[src/rtl/dht_poll_scheduler_pkg.sv]
// Shared types and constants for the DHT poll scheduler: FSM states, packet
// header byte, status-byte bit positions and the key rotation helper.
package dht_poll_scheduler_pkg;

    typedef enum logic [2:0] {
        ST_IDLE,
        ST_WAIT,
        ST_START,
        ST_READ,
        ST_CHECK,
        ST_SEND
    } state_e;

    localparam logic [7:0] HEADER_BYTE = 8'hA5;

    localparam int unsigned STATUS_CSUM_BIT    = 0;
    localparam int unsigned STATUS_TIMEOUT_BIT = 1;
    localparam int unsigned STATUS_RETRY_LSB   = 4;

    function automatic logic [7:0] rotl8(input logic [7:0] v, input logic [1:0] n);
        logic [7:0] r;
        unique case (n)
            2'd1:    r = {v[6:0], v[7]};
            2'd2:    r = {v[5:0], v[7:6]};
            2'd3:    r = {v[4:0], v[7:5]};
            default: r = v;
        endcase
        return r;
    endfunction

endpackage

[src/rtl/dht_poll_scheduler_checksum.sv]
// Combinational DHT frame check: the four data bytes summed modulo 256 must
// equal the trailing checksum byte.
module dht_checksum (
    input  logic [39:0] data,
    output logic        ok
);

    logic [7:0] sum;

    always_comb begin
        sum = data[39:32] + data[31:24] + data[23:16] + data[15:8];
        ok  = (sum == data[7:0]);
    end

endmodule

[src/rtl/dht_poll_scheduler.sv]
// Periodically polls a DHT11 reader, validates the frame with retries and a
// sticky fault flag, and streams a 4-byte packet over a valid/ready UART port.
// Optional build macro SENSOR_SCRAMBLE_EN XORs payload bytes with a rotated KEY.
module dht_poll_scheduler
    import dht_poll_scheduler_pkg::*;
#(
    parameter int unsigned POLL_PERIOD  = 200000000,
    parameter int unsigned READ_TIMEOUT = 1000000,
    parameter int unsigned MAX_RETRY    = 3,
    parameter logic [7:0]  KEY          = 8'h5C
) (
    input  logic        clk,
    input  logic        rst,
    input  logic        enable,
    input  logic        force_poll,
    output logic        rd_start,
    input  logic        rd_done,
    input  logic [39:0] rd_data,
    output logic [7:0]  tx_data,
    output logic        tx_valid,
    input  logic        tx_ready,
    output logic        fault,
    output logic [15:0] poll_count
);

    localparam int unsigned PCW = $clog2(POLL_PERIOD + 1);
    localparam int unsigned TCW = $clog2(READ_TIMEOUT + 1);
    localparam logic [PCW-1:0] PERIOD_LOAD  = PCW'(POLL_PERIOD - 1);
    localparam logic [TCW-1:0] TIMEOUT_LAST = TCW'(READ_TIMEOUT - 1);
    localparam logic [3:0]     RETRY_LIMIT  = 4'(MAX_RETRY);

`ifdef SENSOR_SCRAMBLE_EN
    localparam logic [7:0] MASK_1 = rotl8(KEY, 2'd1);
    localparam logic [7:0] MASK_2 = rotl8(KEY, 2'd2);
    localparam logic [7:0] MASK_3 = rotl8(KEY, 2'd3);
`else
    localparam logic [7:0] MASK_1 = 8'h00;
    localparam logic [7:0] MASK_2 = 8'h00;
    localparam logic [7:0] MASK_3 = 8'h00;
`endif

    state_e           state_q, state_d;
    logic [PCW-1:0]   period_cnt_q, period_cnt_d;
    logic [TCW-1:0]   to_cnt_q, to_cnt_d;
    logic [3:0]       retry_cnt_q, retry_cnt_d;
    logic [39:0]      rd_word_q, rd_word_d;
    logic             timeout_q, timeout_d;
    logic             csum_err_q, csum_err_d;
    logic [7:0]       last_hum_q, last_hum_d;
    logic [7:0]       last_temp_q, last_temp_d;
    logic             fault_q, fault_d;
    logic [15:0]      poll_count_q, poll_count_d;
    logic [1:0]       byte_idx_q, byte_idx_d;
    logic             csum_ok;
    logic [7:0]       status_byte;

    dht_checksum u_checksum (
        .data (rd_word_q),
        .ok   (csum_ok)
    );

    assign fault      = fault_q;
    assign poll_count = poll_count_q;

    // NOTE: every signal written here gets a default first so no path can
    // leave it unassigned, which would otherwise infer a latch.
    always_comb begin
        state_d      = state_q;
        period_cnt_d = period_cnt_q;
        to_cnt_d     = to_cnt_q;
        retry_cnt_d  = retry_cnt_q;
        rd_word_d    = rd_word_q;
        timeout_d    = timeout_q;
        csum_err_d   = csum_err_q;
        last_hum_d   = last_hum_q;
        last_temp_d  = last_temp_q;
        fault_d      = fault_q;
        poll_count_d = poll_count_q;
        byte_idx_d   = byte_idx_q;
        rd_start     = 1'b0;
        tx_valid     = 1'b0;
        tx_data      = 8'h00;

        status_byte                             = 8'h00;
        status_byte[STATUS_RETRY_LSB +: 4]      = retry_cnt_q;
        status_byte[STATUS_TIMEOUT_BIT]         = timeout_q;
        status_byte[STATUS_CSUM_BIT]            = csum_err_q;

        case (state_q)
            ST_IDLE: begin
                if (enable) begin
                    period_cnt_d = PERIOD_LOAD;
                    state_d      = ST_WAIT;
                end
            end
            ST_WAIT: begin
                if (!enable) begin
                    state_d = ST_IDLE;
                end else if (force_poll || period_cnt_q == '0) begin
                    state_d = ST_START;
                end else begin
                    period_cnt_d = period_cnt_q - 1'b1;
                end
            end
            ST_START: begin
                rd_start  = 1'b1;
                to_cnt_d  = '0;
                timeout_d = 1'b0;
                state_d   = ST_READ;
            end
            ST_READ: begin
                // A completion in the final timeout cycle still counts as a read.
                if (rd_done) begin
                    rd_word_d = rd_data;
                    timeout_d = 1'b0;
                    state_d   = ST_CHECK;
                end else if (to_cnt_q == TIMEOUT_LAST) begin
                    timeout_d = 1'b1;
                    state_d   = ST_CHECK;
                end else begin
                    to_cnt_d = to_cnt_q + 1'b1;
                end
            end
            ST_CHECK: begin
                csum_err_d = !timeout_q && !csum_ok;
                byte_idx_d = 2'd0;
                if (!timeout_q && csum_ok) begin
                    retry_cnt_d = 4'd0;
                    last_hum_d  = rd_word_q[39:32];
                    last_temp_d = rd_word_q[23:16];
                    fault_d     = 1'b0;
                    state_d     = ST_SEND;
                end else if (retry_cnt_q < RETRY_LIMIT) begin
                    retry_cnt_d = retry_cnt_q + 1'b1;
                    state_d     = ST_START;
                end else begin
                    fault_d = 1'b1;
                    state_d = ST_SEND;
                end
            end
            ST_SEND: begin
                tx_valid = 1'b1;
                unique case (byte_idx_q)
                    2'd0: tx_data = HEADER_BYTE;
                    2'd1: tx_data = last_hum_q ^ MASK_1;
                    2'd2: tx_data = last_temp_q ^ MASK_2;
                    2'd3: tx_data = status_byte ^ MASK_3;
                endcase
                if (tx_ready) begin
                    if (byte_idx_q == 2'd3) begin
                        poll_count_d = poll_count_q + 1'b1;
                        retry_cnt_d  = 4'd0;
                        byte_idx_d   = 2'd0;
                        period_cnt_d = PERIOD_LOAD;
                        state_d      = enable ? ST_WAIT : ST_IDLE;
                    end else begin
                        byte_idx_d = byte_idx_q + 1'b1;
                    end
                end
            end
            default: state_d = ST_IDLE;
        endcase
    end

    // NOTE: state registers use non-blocking assignments so every flop samples
    // the values computed before this edge, independent of statement order.
    always_ff @(posedge clk) begin
        if (rst) begin
            state_q      <= ST_IDLE;
            period_cnt_q <= '0;
            to_cnt_q     <= '0;
            retry_cnt_q  <= 4'd0;
            rd_word_q    <= 40'd0;
            timeout_q    <= 1'b0;
            csum_err_q   <= 1'b0;
            last_hum_q   <= 8'h00;
            last_temp_q  <= 8'h00;
            fault_q      <= 1'b0;
            poll_count_q <= 16'h0000;
            byte_idx_q   <= 2'd0;
        end else begin
            state_q      <= state_d;
            period_cnt_q <= period_cnt_d;
            to_cnt_q     <= to_cnt_d;
            retry_cnt_q  <= retry_cnt_d;
            rd_word_q    <= rd_word_d;
            timeout_q    <= timeout_d;
            csum_err_q   <= csum_err_d;
            last_hum_q   <= last_hum_d;
            last_temp_q  <= last_temp_d;
            fault_q      <= fault_d;
            poll_count_q <= poll_count_d;
            byte_idx_q   <= byte_idx_d;
        end
    end

endmodule

[config.mk]
export PLATFORM = ihp-sg13g2
export DESIGN_NAME = dht_poll_scheduler
export DESIGN_NICKNAME = d
export VERILOG_FILES = /design/src/rtl/dht_poll_scheduler_pkg.sv /design/src/rtl/dht_poll_scheduler_checksum.sv /design/src/rtl/dht_poll_scheduler.sv
export SDC_FILE = /design/constraint.sdc
export NUM_CORES = 1
export LEC_CHECK = 0
export BUFFER_PORTS_ARGS = -buffer_cell sg13g2_buf_2
export CELL_PAD_IN_SITES_DETAIL_PLACEMENT = 0
export CELL_PAD_IN_SITES_GLOBAL_PLACEMENT = 2
export CORE_ASPECT_RATIO = 1.5
export CORE_UTILIZATION = 40
export CTS_BUF_LIST = sg13g2_buf_16
export DETAILED_ROUTE_END_ITERATION = 8
export PLACE_DENSITY_LB_ADDON = 0.1
export SLEW_MARGIN = 20
export SYNTH_ARGS = -nofsm -noshare
export SYNTH_HDL_FRONTEND = slang
export SYNTH_SLANG_ARGS = --single-unit
[constraint.sdc]
create_clock -name clk -period 3.1 [get_ports clk]
set_clock_uncertainty 0.05 [all_clocks]
set_input_delay 0.155 -clock clk [delete_from_list [all_inputs] [get_ports clk]]
set_output_delay 0.155 -clock clk [all_outputs]
set_load 0.01 [all_outputs]
==> results.tsv, run 1 <==
metric	value	unit
Setup WS post-layout	0.583	ns
simple-gate share of the synthesized area	25.0	%
pins over their fanout limit	1	
row count	60	
CP startpoint kind	flop	
Final nets	1260	
sequential-to-total area share from yosys stat	45.8	%
# IOs	73	
DRC	0	
iteration-0 DRC count of the detailed router	346	
Core Util, Final	53.0	%
CP max FO	8	
Metal4 wire len	604	um
tapcell count	0	
total wire length	25800	um
crit path cell chain	or2_1 > a221oi_1 > xnor2_1 > xnor2_1 > a221oi_1 > or3_1 > nand4_1 > nor4_2 > buf_2 > buf_1 > mux2_1 > nor2_1	
r2r setup slk	0.58	ns
status	finished, violations left	
Arr. time, crit path	2.63	ns
slew of the pin with the lowest slew margin	0.509	ns
Final ANT Viol Nets	0	
Max Freq	397	MHz
count leader, synth	dfrbpq_1	
final worst-path cycle share	81.2	%
Core ar.	34600	sq um
top-area cell type share of the netlist area	45.8	%
post-synthesis compound-gate area fraction	14.2	%
cell taking the most area after synthesis	dfrbpq_1	
pins over their slew limit	0	
share of cells above drive strength 1	11.7	%
synthesized instance count	937	
Max IR drop VDD	6390	uV
Worst Setup EP	last_hum_q[5]	
growth of design area from synthesis to finish	29.9	%
clock latency on the worst-skew pair	0.29	ns
Setup Viol. Count Final	0	
clock buffer depth	3	
number of port buffers	72	
prevailing post-synth register cell	dfrbpq_1	
Leakage	1120	nW
hold depth	4	
CTS root buffer	buf_16	
Metal3 routed WL	9620	um
first-pass GRT wire length	42100	um
WL Metal2	15600	um
critical path required time	3.21	ns
DRT Pass-1 Iters	4	
overall routing resource usage	7.17	%
XOR/XNOR share of the synthesized area	7.61	%
Critical Path Slowest Stage Cell	xnor2_1	
synthesis-stage register bit count	132	
Clock H-tree levels	5	
syn avg cell area	15.1	sq um
largest cells by area after synthesis	dfrbpq_1, a21oi_1, nand2_1, nor2_1, xnor2_1	
via count	6577	
Antenna diodes	0	
time the worst path needs with I/O delays and setup	2.52	ns
Min Hold Slack	0.112	ns
HPWL Detailed	19900	um
# Post-CTS Setup Buffers	0	
synthesized area	14100	sq um
DIE WIDTH	188	um
Critical R2R Capture	last_hum_q[5]	
max_slew headroom	79.7	%
DIE HEIGHT	265	um
r2r worst-path depth	12	
pin count of the biggest net entering global routing	17	
Synth Warn #	1	
crit-path max cell delay	0.33	ns
setup TNS	0	ns
crit end category	flop	
mux cell area share after synthesis	1.16	%
routed vias/inst	5.41	
Die Area	49900	sq um
RSZ-0062 raised after global routing	false	
Final GP Congestion	0.491	
largest family of logic cells by synthesized area	simple AND/OR/NAND/NOR gates	
max-cap viol count	0	
vias in the first global route	6701	
violated checks	fanout limit	
final hold viol count	0	
Pwr per Cell Area	364	nW/um^2
WS Path Type	reg2reg	
most frequent cells after synthesis	dfrbpq_1, nand2_1, a21oi_1	
CTS Buf Count	49	
initial core utilization	40.8	%
clock net sink count	132	
pre-CTS setup slack	0.566	ns
Clock Pin Slew Worst Setup and Hold Paths	0.02	ns
TritonCTS clock tree	built	
Reg-to-Reg Start	rd_word_q[11]	
Hold Crit Class	in2reg	
first element of the critical path	rd_word_q[11]	
gr ovfl total	0	
initial antenna violation count	0	
routed length per placed instance	21.2	um
Netlist cell types	37	
[cell usage in the layout (no fill, tap or decap), drive strengths merged, types with 2 or more instances in the layout]
| cell type | n |
|---|---|
| a21o | 8 |
| a21oi | 108 |
| a221oi | 17 |
| a22oi | 14 |
| and2 | 21 |
| and3 | 4 |
| and4 | 2 |
| buf | 175 |
| dfrbpq | 132 |
| dlygate4sd3 | 40 |
| inv | 39 |
| mux2 | 9 |
| nand2 | 136 |
| nand2b | 32 |
| nand3 | 17 |
| nand4 | 13 |
| nor2 | 99 |
| nor2b | 12 |
| nor3 | 34 |
| nor4 | 17 |
| o21ai | 56 |
| or2 | 13 |
| or3 | 8 |
| or4 | 3 |
| tiehi | 132 |
| xnor2 | 48 |
| xor2 | 26 |
[how the worst min path moves through the flow]
stage                          startpoint         endpoint  slack, ns
after floorplan                rd_data[0]     rd_word_q[0]       0.21
after global placement    period_cnt_q[7]  period_cnt_q[7]       0.23
after detailed placement  period_cnt_q[7]  period_cnt_q[7]       0.24
after CTS                      rd_data[6]     rd_word_q[6]      0.001
after global routing             tx_ready    byte_idx_q[0]        0.1
final                            tx_ready    byte_idx_q[0]       0.11
[final cells by class]
type	count	area, sq um
clock buffers	49	2220
repair buffers	166	1700
tie cells	132	958
clock inverters	4	21.8
inverters	35	192
fillers	2016	16300
multi-input cells	698	6770
flip-flops and latches	132	6470
[routing by layer]
| layer | track usage (%) | part of all wire [%] |
|---|---|---|
| Metal2 | 20.5 | 60 |
| Metal3 | 9.54 | 37 |
| Metal4 | 0 | 2.3 |
| Metal5 | 0 | 0 |
[critical path: cells and delay by family, from the launching register on]
| family | cells | cell delay (ns) |
|---|---|---|
| DFF | 1 | 0.21 |
| AOI/OAI and AO/OA | 2 | 0.39 |
| xor gates and xnor gates | 2 | 0.50 |
| and+or+nand+nor | 5 | 0.66 |
| muxes | 1 | 0.20 |
| buffers and inverters | 2 | 0.37 |
[where the power goes]
part           total (mW)  switching (mW)  internal, mW
Combinational        1.00           0.600         0.401
Sequential           2.63          0.0986          2.53
Clock                3.04           0.751          2.29
Total                6.67            1.45          5.22
[cells by family after synthesis]
logic type                count (synthesis)
xor gates and xnor gates                 74
AOI/OAI and AO/OA                       203
and+or+nand+nor                         412
muxes                                     9
buffers and inverters                   106
DFF                                     132
other                                     1
[per-stage QoR]
step | cells | cell area [sq um] | power, mW
after CTS | 1215 | 18300 | 6.71
final | 1216 | 18300 | 6.67
after global routing | 1216 | 18300 | 6.94
after detailed placement | 1123 | 15400 | 3.62
after global placement | 1123 | 15400 | 3.62
after floorplan | 1068 | 15100 | 3.40
[sequential cells by signal, summed over array words and instances (netlist names)]
register      flops
state_q           3
period_cnt_q     28
timeout_q         1
fault             1
retry_cnt_q       4
byte_idx_q        2
last_hum_q        8
rd_word_q        40
csum_err_q        1
last_temp_q       8
poll_count       16
to_cnt_q         20
[what timing repair did]
item	in CTS	in global routing
endpoints found under the hold margin	39	1
hold buffers	39	1
gates resized for setup	0	0
No activity file was read; power rests on OpenSTA's default activity.
==> run 2, diff against run 1 <==
clock period = 2.6 ns   (was 3.1 ns; I/O delays follow)
==> results.tsv, run 2 (same netlist as run 1, synthesis figures left out) <==
metric	value	unit	change
Final ANT Viol Nets	0		unchanged
CTS root buffer	buf_16		unchanged
DIE WIDTH	188	um	unchanged
placed cell area	15500	sq um	was 15400 sq um
critical path required time	2.71	ns	was 3.21 ns
Finished Layout Cells	1230		was 1216
routed vias/inst	5.40		was 5.41
Die Area	49900	sq um	unchanged
gr ovfl total	0		unchanged
pins over their slew limit	0		unchanged
Antenna diodes	0		unchanged
growth of design area from synthesis to finish	30.7	%	was 29.9%
Final nets	1274		was 1260
time the worst path needs with I/O delays and setup	2.36	ns	was 2.52 ns
DRC	0		unchanged
Setup Viol. Count Final	0		unchanged
area taken by multi-input logic gates	6770	sq um	unchanged
CP max FO	7		was 8
RSZ-0062 raised after global routing	false		unchanged
Fill cells	1988		was 2016
Arr. time, crit path	2.48	ns	was 2.63 ns
initial antenna violation count	0		unchanged
WS Path Type	reg2reg		unchanged
Largest regs	rd_word_q x40, period_cnt_q x28, to_cnt_q x20		unchanged
CTS Buf Count	49		unchanged
initial core utilization	40.8	%	unchanged
TritonCTS clock tree	built		unchanged
violated checks	fanout limit		unchanged
final worst-path cycle share	90.9	%	was 81.2%
pins over their fanout limit	1		unchanged
crit end category	flop		unchanged
Setup WS post-layout	0.238	ns	was 0.583 ns
most frequent cells in the layout	dfrbpq_1, tiehi, nand2_1		unchanged
Max Freq	423	MHz	was 397 MHz
Core ar.	34600	sq um	unchanged
pin count of the biggest net entering global routing	17		unchanged
clock buffer depth	3		unchanged
DIE HEIGHT	265	um	unchanged
Core Util, Final	53.3	%	was 53.0%
first-pass GRT wire length	42000	um	was 42100 um
pre-CTS setup slack	0.142	ns	was 0.566 ns
Seq. cell area	6470	sq um	unchanged
routed length per placed instance	21.1	um	was 21.2 um
DRT Pass-1 Iters	4		unchanged
Final Instance Area	18400	sq um	was 18300 sq um
iteration-0 DRC count of the detailed router	300		was 346
max-cap viol count	0		unchanged
Clock H-tree levels	5		unchanged
slew of the pin with the lowest slew margin	0.440	ns	was 0.509 ns
clock net sink count	132		unchanged
Clock Pin Slew Worst Setup and Hold Paths	0.02	ns	about the same
Final GP Congestion	0.488		was 0.491
via count	6646		was 6577
vias in the first global route	6714		was 6701
status	finished, violations left		unchanged
# IOs	73		unchanged
setup TNS	0	ns	unchanged
Pwr per Cell Area	433	nW/um^2	was 364 nW/um^2
final hold viol count	0		unchanged
post-placement cell count	1131		was 1123
max_slew headroom	82.5	%	was 79.7%
HPWL Detailed	20000	um	was 19900 um
Leakage	1120	nW	about the same
clock latency on the worst-skew pair	0.29	ns	about the same
Hold Crit Class	in2reg		unchanged
total wire length	26000	um	was 25800 um
Max IR drop VDD	7110	uV	was 6390 uV
share of cells above drive strength 1	11.9	%	was 11.7%
row count	60		unchanged
overall routing resource usage	7.16	%	was 7.17%
max reg flops	40		unchanged
CP startpoint kind	flop		unchanged
number of port buffers	72		unchanged
Reg with most FFs	rd_word_q		unchanged
tapcell count	0		unchanged
==> run 2: what timing repair did <==
action,in CTS,in global routing
hold buffers,41,0
resized for setup,0,1
endpoints found under the setup margin,0,15
hold endpoints to repair,41,0
setup buffers,0,5
==> run 2: where the power goes <==
group	switching (mW)	internal, mW
Sequential	0.118	3.02
Clock	0.895	2.73
Combinational	0.728	0.493
==> run 2: final timing paths <==
check	startpoint	end	slack (ns)	cells past startpoint
worst max-delay path	rd_word_q[29]	last_temp_q[6]	0.24	13
worst max register to register	rd_word_q[29]	last_temp_q[6]	0.24	13
worst min-delay path	tx_ready	byte_idx_q[0]	0.09	4
worst min register to register	period_cnt_q[7]	period_cnt_q[7]	0.24	2
==> run 2: worst max-delay path, cell delays in order (launching register included) <==
cell	delay, ns
dfrbpq_1	0.26
xnor2_1	0.13
xnor2_1	0.17
nor2_1	0.11
o21ai_1	0.19
xnor2_1	0.20
a221oi_1	0.18
or3_1	0.12
nand4_1	0.20
nor4_2	0.17
buf_2	0.16
buf_1	0.16
nand2b_1	0.11
a21oi_1	0.05
==> run 2: layout make-up <==
class / instances / area share, %
multi-input combinational: 698 / 36.7
sequential: 132 / 35.1
timing repair buffer: 180 / 9.85
tie: 132 / 5.19
clock inverter: 4 / 0.118
inverter: 35 / 1.04
clock buffer: 49 / 12.0
==> run 2: stage by stage <==
stage | power [mW] | hold WS, ns
2_1_floorplan | 4.05 | 0.186
3_3_place_gp | 4.34 | 0.237
3_5_place_dp | 4.33 | 0.243
4_1_cts | 8.02 | 0.0614
5_1_grt | 8.31 | 0.0922
6_report | 7.98 | 0.0876
==> run 2: layer usage <==
layer   global-route usage, %  wire (um)  up-vias  part of all wire (%)
Metal4                      0        751        2                   2.9
Metal3                   9.50       9610       93                    37
Metal5                      0          9        -                 0.035
Metal2                   20.5      15600     2832                    60
Metal1                      -          -     3719                     -
